`config.mk`:
```
export PLATFORM = ihp-sg13g2
export DESIGN_NAME = scan_voltmeter
export DESIGN_NICKNAME = d
export VERILOG_FILES = /design/src/rtl/scan_voltmeter_pkg.sv /design/src/rtl/scan_avg_accum.sv /design/src/rtl/scan_voltmeter.sv
export SDC_FILE = /design/constraint.sdc
export NUM_CORES = 1
export LEC_CHECK = 0
export BUFFER_PORTS_ARGS = -buffer_cell sg13g2_buf_2
export CAP_MARGIN = 10
export CORE_MARGIN = 20
export CORE_UTILIZATION = 45
export CTS_CLUSTER_SIZE = 8
export DETAILED_ROUTE_END_ITERATION = 8
export GPL_TIMING_DRIVEN = 0
export PLACE_DENSITY = 0.72
export SLEW_MARGIN = 20
export SYNTH_ARGS = -nofsm -noshare
export SYNTH_HDL_FRONTEND = slang
export SYNTH_SLANG_ARGS = --single-unit
```
`constraint.sdc`:
```
create_clock -name clk -period 3.8 [get_ports clk]
set_input_delay 0 -clock clk [delete_from_list [all_inputs] [get_ports clk]]
set_output_delay 0 -clock clk [all_outputs]
set_load 0.005 [all_outputs]
```
`src/rtl/scan_voltmeter_pkg.sv`:
```
// Shared types and widths for the scanning voltmeter.
// Latency: n/a (package only).
// Backpressure: n/a (package only).
// Contents: datapath width DW, ADC mux address width ADDR_W, scan FSM state enum.
package scan_voltmeter_pkg;

  localparam int DW     = 12;
  localparam int ADDR_W = 3;

  typedef enum logic [2:0] {
    IDLE,
    ISSUE,
    WAIT_BUSY,
    WAIT_DONE,
    STORE,
    NEXT
  } state_t;

endpackage

```
`src/rtl/scan_avg_accum.sv`:
```
// Sums 2^AVG_LOG2 ADC samples and presents the truncated mean.
// Latency: avg reflects a sample one cycle after add.
// Backpressure: none; add/clr are strobes from the scan FSM, clr wins over add.
// Ports: clk, rst (sync, active low), clr, add, din[DW] -> last (next add completes the set), avg[DW].
module scan_avg_accum
  import scan_voltmeter_pkg::*;
#(
  parameter int AVG_LOG2 = 2
) (
  input  logic          clk,
  input  logic          rst,
  input  logic          clr,
  input  logic          add,
  input  logic [DW-1:0] din,
  output logic          last,
  output logic [DW-1:0] avg
);

  localparam int AW = DW + AVG_LOG2;
  localparam int CW = AVG_LOG2 + 1;
  localparam logic [CW-1:0] CNT_LAST = CW'((1 << AVG_LOG2) - 1);

  logic [AW-1:0] acc;
  logic [CW-1:0] cnt;

  always_ff @(posedge clk) begin
    if (!rst) begin
      acc <= '0;
      cnt <= '0;
    end else if (clr) begin
      acc <= '0;
      cnt <= '0;
    end else if (add) begin
      acc <= acc + AW'(din);
      cnt <= cnt + CW'(1);
    end
  end

  // The accumulator is exactly DW+AVG_LOG2 wide, so its top DW bits are the
  // sum shifted right by AVG_LOG2 (truncating division by the sample count).
  assign last = (cnt == CNT_LAST);
  assign avg  = acc[AW-1:AVG_LOG2];

endmodule

```
`src/rtl/scan_voltmeter.sv`:
```
// Scans CH_NUM ADC channels, averages 2^AVG_LOG2 samples each, holds per-channel results (optional peak hold).
// Latency: rd_data/rd_valid/peak_data one cycle after sel_ch or result change; frame_done one cycle after the last channel's NEXT.
// Backpressure: none; ADC paced by adc_start/adc_busy, re-issued if busy never rises within TIMEOUT cycles.
// Ports: clk, rst (sync, active low), scan_en, sel_ch, peak_clr | adc_start, adc_addr, adc_busy, adc_data |
//        rd_data, rd_valid, frame_done, peak_data. Define PEAK_HOLD_EN to build the peak-hold registers.
module scan_voltmeter
  import scan_voltmeter_pkg::*;
#(
  parameter int CH_NUM   = 8,
  parameter int AVG_LOG2 = 2,
  parameter int TIMEOUT  = 255
) (
  input  logic              clk,
  input  logic              rst,
  input  logic              scan_en,
  input  logic [ADDR_W-1:0] sel_ch,
  input  logic              peak_clr,
  output logic              adc_start,
  output logic [ADDR_W-1:0] adc_addr,
  input  logic              adc_busy,
  input  logic [DW-1:0]     adc_data,
  output logic [DW-1:0]     rd_data,
  output logic              rd_valid,
  output logic              frame_done,
  output logic [DW-1:0]     peak_data
);

  localparam int NSLOT = 1 << ADDR_W;
  localparam int TW    = (TIMEOUT < 2) ? 1 : $clog2(TIMEOUT + 1);
  localparam logic [ADDR_W:0]   CH_LIM   = (ADDR_W + 1)'(CH_NUM);
  localparam logic [ADDR_W-1:0] CH_LAST  = ADDR_W'(CH_NUM - 1);
  localparam logic [TW-1:0]     TMO_LAST = TW'(TIMEOUT);

  state_t            state;
  logic [ADDR_W-1:0] ch;
  logic [ADDR_W-1:0] ch_inc;
  logic [TW-1:0]     tmo_cnt;

  // Storage is sized for the full address space; slots at or above CH_NUM
  // are never written and never read out.
  logic [DW-1:0]     result [NSLOT];
  logic [NSLOT-1:0]  valid;

  logic              acc_clr;
  logic              acc_add;
  logic              acc_last;
  logic [DW-1:0]     acc_avg;
  logic              sel_ok;
  logic              store_sel;

  // A partial accumulation is discarded by passing through IDLE.
  assign acc_clr   = (state == IDLE) || (state == STORE);
  assign acc_add   = (state == WAIT_DONE) && !adc_busy && scan_en;
  assign ch_inc    = (ch == CH_LAST) ? '0 : ch + ADDR_W'(1);
  assign sel_ok    = ({1'b0, sel_ch} < CH_LIM);
  assign store_sel = (state == STORE) && (ch == sel_ch);

  scan_avg_accum #(
    .AVG_LOG2 (AVG_LOG2)
  ) u_accum (
    .clk  (clk),
    .rst  (rst),
    .clr  (acc_clr),
    .add  (acc_add),
    .din  (adc_data),
    .last (acc_last),
    .avg  (acc_avg)
  );

  always_ff @(posedge clk) begin
    if (!rst) begin
      state      <= IDLE;
      ch         <= '0;
      tmo_cnt    <= '0;
      adc_start  <= 1'b0;
      adc_addr   <= '0;
      frame_done <= 1'b0;
    end else begin
      adc_start  <= 1'b0;
      frame_done <= 1'b0;
      unique case (state)
        IDLE: begin
          if (scan_en) begin
            state     <= ISSUE;
            ch        <= '0;
            adc_start <= 1'b1;
            adc_addr  <= '0;
          end
        end
        ISSUE: begin
          state   <= WAIT_BUSY;
          tmo_cnt <= '0;
        end
        WAIT_BUSY: begin
          if (adc_busy) begin
            state <= WAIT_DONE;
          end else if (tmo_cnt == TMO_LAST) begin
            // Converter never acknowledged: nothing is outstanding, so a
            // retry is safe; if scanning was stopped meanwhile, just leave.
            if (scan_en) begin
              state     <= ISSUE;
              adc_start <= 1'b1;
            end else begin
              state <= IDLE;
            end
          end else begin
            tmo_cnt <= tmo_cnt + TW'(1);
          end
        end
        WAIT_DONE: begin
          if (!adc_busy) begin
            if (!scan_en) begin
              state <= IDLE;
            end else if (acc_last) begin
              state <= STORE;
            end else begin
              state     <= ISSUE;
              adc_start <= 1'b1;
            end
          end
        end
        STORE: begin
          state <= NEXT;
        end
        NEXT: begin
          ch         <= ch_inc;
          frame_done <= (ch == CH_LAST);
          if (scan_en) begin
            state     <= ISSUE;
            adc_start <= 1'b1;
            adc_addr  <= ch_inc;
          end else begin
            state <= IDLE;
          end
        end
        default: state <= IDLE;
      endcase
    end
  end

  always_ff @(posedge clk) begin
    if (!rst) begin
      valid <= '0;
      for (int i = 0; i < NSLOT; i++) result[i] <= '0;
    end else if (state == STORE) begin
      result[ch] <= acc_avg;
      valid[ch]  <= 1'b1;
    end
  end

  // Bypass the STORE write so a freshly selected channel shows its new value
  // on the same edge the result register takes it.
  always_ff @(posedge clk) begin
    if (!rst) begin
      rd_data  <= '0;
      rd_valid <= 1'b0;
    end else if (!sel_ok) begin
      rd_data  <= '0;
      rd_valid <= 1'b0;
    end else if (store_sel) begin
      rd_data  <= acc_avg;
      rd_valid <= 1'b1;
    end else begin
      rd_data  <= result[sel_ch];
      rd_valid <= valid[sel_ch];
    end
  end

`ifdef PEAK_HOLD_EN
  logic [DW-1:0] peak [NSLOT];
  logic [DW-1:0] peak_sel_nxt;

  // Next-state of the selected peak slot, mirroring the write priority below.
  always_comb begin
    peak_sel_nxt = peak[sel_ch];
    if (peak_clr) begin
      peak_sel_nxt = '0;
    end else if (store_sel && (acc_avg > peak[sel_ch])) begin
      peak_sel_nxt = acc_avg;
    end
  end

  always_ff @(posedge clk) begin
    if (!rst) begin
      for (int i = 0; i < NSLOT; i++) peak[i] <= '0;
      peak_data <= '0;
    end else begin
      if ((state == STORE) && (acc_avg > peak[ch])) begin
        peak[ch] <= acc_avg;
      end
      // Written last so a clear overrides a same-cycle update of that slot.
      if (peak_clr && sel_ok) begin
        peak[sel_ch] <= '0;
      end
      peak_data <= sel_ok ? peak_sel_nxt : '0;
    end
  end
`else
  logic unused_peak_clr;
  assign unused_peak_clr = peak_clr;
  assign peak_data       = '0;
`endif

endmodule
```
==> results of run 1 <==
-- layout by cell type (no fill, tap or decap), types with 33 or more instances in the layout --
cell	count
nor2_1	60
tiehi	153
nand2_1	235
buf_2	33
dfrbpq_1	153
a21oi_1	41
o21ai_1	124
buf_1	143
buf_8	35
nor2b_1	34
-- layout make-up --
cell class                 instances  area, µm²  area share, %
clock buffer                      49       1500           8.17
sequential                       153       7500           40.7
inverter                          14       76.2          0.414
clock inverter                     7       38.1          0.207
buffer                            96        787           4.28
timing repair buffer             100        878           4.77
tie                              165       1200           6.50
multi-input combinational        647       6440           35.0
-- worst min-delay path by stage --
stage                            from                          end
final                     adc_data[8]  u_accum.acc[8]$_SDFFE_PP0P_
after floorplan               scan_en         adc_start$_SDFF_PN0_
after global routing        sel_ch[2]        rd_data[3]$_SDFF_PN0_
after detailed placement      scan_en         adc_start$_SDFF_PN0_
after CTS                 adc_data[8]  u_accum.acc[8]$_SDFFE_PP0P_
after global placement        scan_en         adc_start$_SDFF_PN0_
-- sequential cells by signal, summed over array words and instances (netlist names) --
register / count
adc_start: 1
state: 3
rd_valid: 1
valid: 8
ch: 3
result: 96
u_accum.acc: 14
adc_addr: 3
rd_data: 12
frame_done: 1
tmo_cnt: 8
u_accum.cnt: 3
-- layer usage --
layer / vias to the layer above / wire length, µm / GRT usage, % / part of all wire [%]
Metal5: - / 40 / 0 / 0.12
Metal2: 3338 / 17000 / 23.4 / 50
Metal1: 3663 / - / - / -
Metal4: 2 / 2650 / 0.805 / 7.7
Metal3: 301 / 14500 / 14.3 / 42
-- report_power, final --
part           switching (mW)  internal, mW  total (mW)
Clock                   0.564          1.25        1.82
Sequential           0.000958          2.19        2.19
Combinational          0.0981        0.0698       0.168
Total                   0.663          3.51        4.17
-- worst max-delay path, cell delays in order, from the launching register on --
cell,delay (ns)
dfrbpq_1,0.16
buf_1,0.08
nor2_1,0.20
nand4_1,0.15
buf_1,0.12
nor3_1,0.52
buf_1,0.22
buf_1,0.25
nand2_1,0.10
o21ai_1,0.05
-- cell families (layout without fill, tap and decap cells) --
family	count (synthesis)	in the layout	share of synthesized area [%]
and+or+nand+nor	402	402	21.7
DFF	153	153	50.6
xor gates and xnor gates	21	21	2.06
buffers and inverters	110	266	5.83
muxes	30	30	7.18
other	2	165	0.0980
AOI/OAI and AO/OA	194	194	12.6
-- what timing repair did --
action	in CTS	in global routing
endpoints found under the setup margin	0	0
hold buffers	10	1
hold endpoints to repair	12	1
==> metrics, run 1 <==
Register-to-Register Path Depth=9; slew of the pin with the lowest slew margin=0.667 ns; Port Buffers=29; # IOs=50; power per standard cell area=227 mW/mm²; final hold violations=0; slew margin rel.=73.4%; Pre-antenna DRT Iters=5; setup slack at placement=1.81 ns; Die W=221 µm; global route overflow=0; wire per inst=27.8 µm; drt via density=5.93; gr usage total=9.37%; placed inst area=0.0167 mm²; fmax=0.498 GHz; clk sinks=153; Initial Util=46.1%; total CTS buffers=49; Req. time, crit path=4.03 ns; Max Slew Vio Count=0; DIE HEIGHT=221 µm; Pwr Total=4.17 mW; initial antenna violation count=0; WP data arrival=2.24 ns; FF-to-FF setup slack=1.79 ns; WL final=34200 µm; RSZ-0062 raised after global routing=false; DRT iter0 DRCs=487; layout net count=1246; most frequent cell after synthesis=nand2_1; dominant synthesized flop cell=dfrbpq_1; Post-synth top cells=235 x nand2_1, 153 x dfrbpq_1, 124 x o21ai_1, 83 x buf_1, 60 x nor2_1; Ys Warns=1; dpl hpwl=26100 µm; via count of the first global-routing pass=7266; Mapped Cells=912; H-tree depth=5; CP endpoint=result[4][3]$_SDFFCE_PN0P_; mapped cell area=0.0148 mm²; Final period util=52.9%; failing checks=fanout limit; Fin Hold WS=0.0417 ns; utilization after layout=57.3%; clock buffer depth=3; Seq/Total Area, Yosys=50.6%; Clock transition at path regs=0.03 ns; area leader, netlist=dfrbpq_1; Worst Setup End Kind=register; final std cells w/o fill=1231; GPL Wtd Cong=0.457; Design Area, Final=0.0184 mm²; row count=47; Yosys cell types=35; max-fanout violation count=1; fill count=1722; Yosys top cell area share=50.6%; crit path max fanout=8; CP Launch Type=register; critical path class=register to register; worst skew pair latency=0.39 ns; n_taps=0; R2R Path Start=state[1]$_SDFFE_PN0P_; worst r2r dst=result[4][3]$_SDFFCE_PN0P_; Peak VDD IR=0.00304 V; Crit. Startpoint=state[1]$_SDFFE_PN0P_; hold path cells=4; synthesis-stage register bit count=153; Area contributors post-synth=dfrbpq_1 51%, nand2_1 12%, o21ai_1 7.6%, mux4_1 6.7%, buf_1 4.1%; CTS root buffer=buf_8; Max Cap Violations=0; Hold Crit Class=input port to register; Setup WS post-layout=1.79 ns; layout cell share with drive strength beyond 1=7.64%; pin count of the biggest net entering global routing=17; # DRC=0; vias=7304; post-CTS sizing=0; P_leak=956 nW; Final Setup Violations=0; min Tclk post-route=2.01 ns; Mapped Avg Cell Area=16.2 µm²; Antenna Nets Post-Route=0; status=finished with violations; # placed instances=1164; Max Clock Skew=0.0301 ns; Post-CTS Setup Inserts=0; diodes inserted=0; Post-Route Setup TNS=0 ns; synth-to-layout area growth=24.3%; core box area=0.0321 mm²; CTS tree=done; die area=0.0490 mm²; first-pass GRT wire length=51100 µm
(Power assumes the default switching activity.)
==> run 2, diff against run 1 <==
--- a/config.mk
+++ b/config.mk
@@ -5,6 +5,7 @@
 export SDC_FILE = /design/constraint.sdc
 export NUM_CORES = 1
 export LEC_CHECK = 0
+export ABC_AREA = 1
 export BUFFER_PORTS_ARGS = -buffer_cell sg13g2_buf_2
 export CAP_MARGIN = 10
 export CORE_MARGIN = 20
@@ -12,7 +13,7 @@
 export CTS_CLUSTER_SIZE = 8
 export DETAILED_ROUTE_END_ITERATION = 8
 export GPL_TIMING_DRIVEN = 0
-export PLACE_DENSITY = 0.72
+export PLACE_DENSITY = 0.74
 export SLEW_MARGIN = 20
 export SYNTH_ARGS = -nofsm -noshare
 export SYNTH_HDL_FRONTEND = slang
==> constraint.sdc (replaced) <==
create_clock -name clk -period 1.67 [get_ports clk]
set_input_delay 0 -clock clk [delete_from_list [all_inputs] [get_ports clk]]
set_output_delay 0 -clock clk [all_outputs]
set_load 0.005 [all_outputs]
==> metrics, run 2 <==
Post-Route Setup TNS=0 ns (unchanged); min Tclk post-route=1.61 ns (was 2.01 ns); R2R Path Start=state[1]$_SDFFE_PN0P_ (unchanged); failing checks=fanout limit (unchanged); layout cell share with drive strength beyond 1=11.6% (was 7.64%); drt via density=5.88 (was 5.93); Metal3 WL=13300 µm (was 14500 µm); final hold violations=0 (unchanged); slowest library cell on the worst path=dfrbpq_2 (was nor3_1); power per standard cell area=550 mW/mm² (was 227 mW/mm²); switching share of power=17.0% (was 15.9%); worst skew pair latency=0.37 ns (was 0.39 ns); Register-to-Register Path Depth=14 (was 9); Die W=215 µm (was 221 µm); Metal4 routed WL=2920 µm (was 2650 µm); most frequent cells in the layout=198 x o21ai_1, 153 x tiehi, 151 x dfrbpq_1 (was 235 x nand2_1, 153 x dfrbpq_1, 153 x tiehi); Ys Warns=1 (unchanged); Clock power frac=42.5% (was 43.6%); area leader, netlist=dfrbpq_1 (unchanged); H-tree depth=5 (unchanged); # IOs=50 (unchanged); vias=7275 (was 7304); switching pwr=1.64 mW (was 663 µW); Yosys top cell area share=54.3% (was 50.6%); core box area=0.0297 mm² (was 0.0321 mm²); Max Cap Violations=0 (unchanged); Port Buffers=32 (was 29); hold path cells=5 (was 4); Metal2 WL=16100 µm (was 17000 µm); Antenna Nets Post-Route=0 (unchanged); hold path start=adc_data[5] (was adc_data[8]); DIE HEIGHT=215 µm (was 221 µm); P_leak=856 nW (was 956 nW); Worst Setup End Kind=register (unchanged); Max Slew Vio Count=0 (unchanged); placed inst area=0.0157 mm² (was 0.0167 mm²); WP data arrival=1.81 ns (was 2.24 ns); Pre-antenna DRT Iters=5 (unchanged); fill count=1585 (was 1722); delay-heaviest family, CP=buffers and inverters (was simple AND/OR/NAND/NOR gates); Final Setup Violations=0 (unchanged); sum of buffers and inverters on the critical path=7 (was 4); clk sinks=153 (unchanged); largest reg by FF count=result (unchanged); max FFs per register=96 (unchanged); Top Metal Used=Metal5 (unchanged); WL final=32500 µm (was 34200 µm); Cell Chain, Critical Path=nor2_2, inv_2, nor2_2, buf_8, inv_2, nor2_2, buf_8, nand2_2, buf_4, buf_4, nor2_2, buf_1, a21oi_1, a221oi_1 (was buf_1, nor2_1, nand4_1, buf_1, nor3_1, buf_1, buf_1, nand2_1, o21ai_1); status=finished with violations (unchanged); slowest stage delay, CP=0.20 ns (was 0.52 ns); crit path max fanout=8 (unchanged); Flop pwr share=52.1% (was 52.4%); DRT iter0 DRCs=582 (was 487); Comb pwr share=5.4% (was 4.0%); initial antenna violation count=0 (unchanged); Final period util=96.6% (was 52.9%); total CTS buffers=49 (unchanged); via count of the first global-routing pass=7010 (was 7266); synth-to-layout area growth=27.3% (was 24.3%); CP Launch Type=register (unchanged); Post-synth top cells=198 x o21ai_1, 153 x dfrbpq_1, 149 x nand2_1, 87 x a21oi_1, 79 x inv_1 (was 235 x nand2_1, 153 x dfrbpq_1, 124 x o21ai_1, 83 x buf_1, 60 x nor2_1); Max Clock Skew=0.00717 ns (was 0.0301 ns); diodes inserted=0 (unchanged); first-pass GRT wire length=49100 µm (was 51100 µm); clock buffer depth=3 (unchanged); # DRC=0 (unchanged); CTS root buffer=buf_8 (unchanged); Clock transition at path regs=0.03 ns (about the same); pin count of the biggest net entering global routing=17 (unchanged); FF-to-FF setup slack=0.06 ns (was 1.79 ns); Worst path most repeated cell=nor2_2 (was buf_1); utilization after layout=59.2% (was 57.3%); Top Registers=result x96, u_accum.acc x14, rd_data x12 (unchanged); dpl hpwl=24500 µm (was 26100 µm); most frequent cell after synthesis=o21ai_1 (was nand2_1); most common cell after layout, fill and taps aside=o21ai_1 (was nand2_1); Peak VDD IR=0.0164 V (was 0.00304 V); fmax=0.620 GHz (was 0.498 GHz); synthesis-stage register bit count=153 (unchanged); layout net count=1253 (was 1246); n_taps=0 (unchanged); wire per inst=26.2 µm (was 27.8 µm); slew of the pin with the lowest slew margin=0.288 ns (was 0.667 ns); mapped cell area=0.0138 mm² (was 0.0148 mm²); dominant synthesized flop cell=dfrbpq_1 (unchanged); Req. time, crit path=1.87 ns (was 4.03 ns); Design Area, Final=0.0176 mm² (was 0.0184 mm²); Area contributors post-synth=dfrbpq_1 54%, o21ai_1 13%, nand2_1 7.8%, a21oi_1 5.7%, inv_1 3.1% (was dfrbpq_1 51%, nand2_1 12%, o21ai_1 7.6%, mux4_1 6.7%, buf_1 4.1%); critical path class=register to register (unchanged); worst r2r dst=rd_data[2]$_SDFF_PN0_ (was result[4][3]$_SDFFCE_PN0P_); CTS tree=done (unchanged); Hold Crit Class=input port to register (unchanged); die area=0.0463 mm² (was 0.0490 mm²); Mapped Avg Cell Area=15.2 µm² (was 16.2 µm²); Int Pwr=8.03 mW (was 3.51 mW); gr usage total=9.50% (was 9.37%); Initial Util=46.5% (was 46.1%); Mapped Cells=909 (was 912); Seq/Total Area, Yosys=54.3% (was 50.6%); max-fanout violation count=1 (unchanged); slew margin rel.=88.5% (was 73.4%); hold-critical path endpoint=u_accum.acc[5]$_SDFFE_PP0P_ (was u_accum.acc[8]$_SDFFE_PP0P_); Yosys cell types=29 (was 35); GPL Wtd Cong=0.488 (was 0.457); row count=45 (was 47); global route overflow=0 (unchanged)
-- run 2: cell count changes after synthesis, sizes merged, moves of 26 or more --
cell / change
inv: +74
nand2: -67
a21oi: +46
o21ai: +74
nor2b: -29
mux4: -26
buf: -34
-- run 2: layout make-up --
class	instances	area (µm²)	share of cell area, %
Sequential cell	153	7500	42.6
Multi-Input combinational cell	604	5330	30.3
Clock buffer	49	1500	8.55
Tie cell	165	1200	6.81
Timing Repair Buffer	110	1040	5.89
Inverter	88	495	2.82
Buffer	62	486	2.77
Clock inverter	7	38.1	0.217
-- run 2: how the worst max path moves through the flow --
| stage | from | to | slack [ns] | cells after the start |
|---|---|---|---|---|
| after floorplan | u_accum.acc[0]$_SDFFE_PP0P_ | u_accum.acc[10]$_SDFFE_PP0P_ | 0.40 | 15 |
| after global placement | state[0]$_SDFFE_PN0P_ | rd_data[2]$_SDFF_PN0_ | 0.07 | 10 |
| after detailed placement | state[0]$_SDFFE_PN0P_ | rd_data[2]$_SDFF_PN0_ | -0.31 | 13 |
| after CTS | state[0]$_SDFFE_PN0P_ | rd_data[2]$_SDFF_PN0_ | 0.001 | 14 |
| after global routing | state[1]$_SDFFE_PN0P_ | result[3][5]$_SDFFCE_PN0P_ | -0.02 | 14 |
| final | state[1]$_SDFFE_PN0P_ | rd_data[2]$_SDFF_PN0_ | 0.06 | 14 |
-- run 2: repair_timing --
action	CTS	global route
setup buffers	3	5
hold buffers	14	0
pin swaps	2	4
setup endpoints to repair	51	66
endpoints found under the hold margin	25	0
resized for setup	8	10
-- run 2: worst reg2reg max path, stage delays in order, from the launching register on --
cell,delay (ns)
dfrbpq_2,0.20
nor2_2,0.09
inv_2,0.06
nor2_2,0.09
buf_8,0.11
inv_2,0.04
nor2_2,0.09
buf_8,0.11
nand2_2,0.04
buf_4,0.08
buf_4,0.11
nor2_2,0.08
buf_1,0.11
a21oi_1,0.05
a221oi_1,0.19
-- run 2: logic make-up after synthesis --
group / after synthesis / synth area share [%]
DFF: 153 / 54.3
xor gates and xnor gates: 17 / 1.79
and+or+nand+nor: 290 / 17.0
other: 2 / 0.105
AOI/OAI and AO/OA: 297 / 19.8
buffers and inverters: 150 / 7.05
-- run 2: power groups by stage --
stage,Clock (mW),Combinational [mW],Sequential (mW)
6_report,4.11,0.520,5.04
5_1_grt,4.30,0.578,5.04
4_1_cts,4.13,0.499,5.03
3_5_place_dp,0,0.476,5.07
3_3_place_gp,0,0.436,5.07
2_1_floorplan,0,0.305,5.07
-- run 2: stage by stage --
| stage | worst slack [ns] | hold slack, ns | cells | power [mW] |
|---|---|---|---|---|
| after floorplan | 0.398 | 0.133 | 1072 | 5.37 |
| after global routing | -0.0225 | 0.0280 | 1238 | 9.92 |
| after global placement | 0.0667 | 0.220 | 1104 | 5.51 |
| after CTS | 0.000965 | 0.00261 | 1233 | 9.66 |
| final | 0.0561 | 0.0241 | 1238 | 9.66 |
| after detailed placement | -0.311 | 0.223 | 1160 | 5.55 |
-- run 2: metal layers --
| metal | global-route usage (%) | up-vias |
|---|---|---|
| Metal1 | - | 3620 |
| Metal2 | 24.5 | 3250 |
| Metal3 | 14.2 | 389 |
| Metal4 | 0.433 | 16 |
| Metal5 | 0.0381 | - |
==> run 3, diff against run 2 <==
--- a/config.mk
+++ b/config.mk
@@ -13,7 +13,7 @@
 export CTS_CLUSTER_SIZE = 8
 export DETAILED_ROUTE_END_ITERATION = 8
 export GPL_TIMING_DRIVEN = 0
-export PLACE_DENSITY = 0.74
+export PLACE_DENSITY = 0.72
 export SLEW_MARGIN = 20
 export SYNTH_ARGS = -nofsm -noshare
 export SYNTH_HDL_FRONTEND = slang
==> metrics, run 3 (synthesis results as in run 2) <==
status=finished with violations (unchanged); failing checks=fanout limit (unchanged); power per standard cell area=549 mW/mm² (was 550 mW/mm²); Die W=215 µm (unchanged); wire per inst=26.2 µm (about the same); slew of the pin with the lowest slew margin=0.293 ns (was 0.288 ns); hold path start=adc_data[8] (was adc_data[5]); CP Launch Type=register (unchanged); synth-to-layout area growth=27.7% (was 27.3%); row count=45 (unchanged); pin count of the biggest net entering global routing=17 (unchanged); Antenna Nets Post-Route=0 (unchanged); slew margin rel.=88.3% (was 88.5%); Final Setup Violations=0 (unchanged); Final period util=94.4% (was 96.6%); Pre-antenna DRT Iters=8 (was 5); Worst Setup End Kind=register (unchanged); most common cell after layout, fill and taps aside=o21ai_1 (unchanged); Initial Util=46.5% (unchanged); Max Cap Violations=0 (unchanged); Port Buffers=32 (unchanged); Fin Hold WS=0.0253 ns (was 0.0241 ns); largest reg by FF count=result (unchanged); Crit. Startpoint=state[1]$_SDFFE_PN0P_ (unchanged); # DRC=0 (unchanged); most frequent cells in the layout=198 x o21ai_1, 153 x tiehi, 152 x dfrbpq_1 (was 198 x o21ai_1, 153 x tiehi, 151 x dfrbpq_1); dpl hpwl=24500 µm (about the same); CTS tree=done (unchanged); GPL Wtd Cong=0.493 (was 0.488); core box area=0.0297 mm² (unchanged); Req. time, crit path=1.88 ns (was 1.87 ns); initial antenna violation count=0 (unchanged); vias=7230 (was 7275); max-fanout violation count=1 (unchanged); Post-Route Setup TNS=0 ns (unchanged); critical path class=register to register (unchanged); Hold Crit Class=input port to register (unchanged); DRT iter0 DRCs=543 (was 582); via count of the first global-routing pass=6970 (was 7010); Max Clock Skew=0.00541 ns (was 0.00717 ns); crit path max fanout=8 (unchanged); layout cell share with drive strength beyond 1=11.5% (was 11.6%); # IOs=50 (unchanged); min Tclk post-route=1.58 ns (was 1.61 ns); layout net count=1255 (was 1253); P_leak=861 nW (was 856 nW); WL final=32500 µm (about the same); H-tree depth=5 (unchanged); n_taps=0 (unchanged); total CTS buffers=49 (unchanged); final hold violations=0 (unchanged); worst skew pair latency=0.37 ns (about the same); clock buffer depth=3 (unchanged); max FFs per register=96 (unchanged); fmax=0.634 GHz (was 0.620 GHz); global route overflow=0 (unchanged); Max Slew Vio Count=0 (unchanged); diodes inserted=0 (unchanged); die area=0.0463 mm² (unchanged); R2R Path Start=state[1]$_SDFFE_PN0P_ (unchanged); CTS root buffer=buf_8 (unchanged); clk sinks=153 (unchanged); RSZ-0062 raised after global routing=false; Top Registers=result x96, u_accum.acc x14, rd_data x12 (unchanged); DIE HEIGHT=215 µm (unchanged); Clock transition at path regs=0.03 ns (about the same); first-pass GRT wire length=48900 µm (was 49100 µm); Peak VDD IR=0.00731 V (was 0.0164 V); WP data arrival=1.79 ns (was 1.81 ns); drt via density=5.83 (was 5.88); gr usage total=9.55% (was 9.50%)
[run 3: changes by cell type in the layout (fill, tap and decap cells not counted)]
cell | before | now
buf_8 | 35 | 36
buf_2 | 47 | 45
dfrbpq_1 | 151 | 152
dlygate4sd3_1 | 14 | 16
dfrbpq_2 | 2 | 1
buf_4 | 4 | 5
[run 3: layout make-up]
cell class                      instances  area [µm²]
Clock inverter                          7        38.1
Tie cell                              165        1200
Inverter                               88         495
Clock buffer                           49        1500
Buffer                                 62         486
Multi-Input combinational cell        604        5330
Fill cell                            1561       12100
Timing Repair Buffer                  112        1090
Sequential cell                       153        7500
[run 3: what timing repair did]
item,CTS,global route
pin swaps,2,4
setup buffers,3,5
hold endpoints to repair,26,0
resized for setup,9,9
setup endpoints to repair,28,65
hold buffers,16,0
[run 3: worst max-delay path: stages (launching register included)]
cell      delay (ns)
dfrbpq_1        0.21
nor2_2          0.09
inv_2           0.05
nor2_2          0.09
buf_8           0.10
inv_2           0.04
nor2_2          0.10
buf_8           0.11
nand2_2         0.04
buf_4           0.09
buf_4           0.11
nor2_2          0.09
buf_8           0.09
a21oi_1         0.03
a221oi_1        0.18
[run 3: metrics by stage]
| stage | util (%) | cell area, µm² | instances | setup slack, ns | power (mW) |
|---|---|---|---|---|---|
| 2_1_floorplan | - | 15000 | 1072 | 0.398 | 5.37 |
| 3_3_place_gp | 51.4 | 15300 | 1104 | 0.0366 | 5.51 |
| 3_5_place_dp | 52.8 | 15700 | 1160 | -0.376 | 5.55 |
| 4_1_cts | 59.1 | 17600 | 1235 | 0.00812 | 9.69 |
| 5_1_grt | 59.3 | 17600 | 1240 | 0.00248 | 9.95 |
| 6_report | 59.3 | 17600 | 1240 | 0.0933 | 9.69 |
[run 3: path summary, 6_finish.rpt]
check	end	slack, ns	depth (start not counted)
setup / recovery	rd_data[2]$_SDFF_PN0_	0.09	14
hold / removal	u_accum.acc[8]$_SDFFE_PP0P_	0.03	5
setup reg to reg	rd_data[2]$_SDFF_PN0_	0.09	14
hold reg to reg	result[1][10]$_SDFFCE_PN0P_	0.29	2
[run 3: power by group]
group	switching (mW)	internal (mW)
Combinational	0.359	0.159
Sequential	0.0171	5.02
Clock	1.28	2.85
Total	1.66	8.03
[run 3: metal layers]
layer | global-route usage, % | routed length (µm) | vias up
Metal1 | - | - | 3629
Metal2 | 23.6 | 15600 | 3234
Metal3 | 14.9 | 13900 | 354
Metal4 | 0.693 | 2810 | 13
Metal5 | 0 | 76 | -
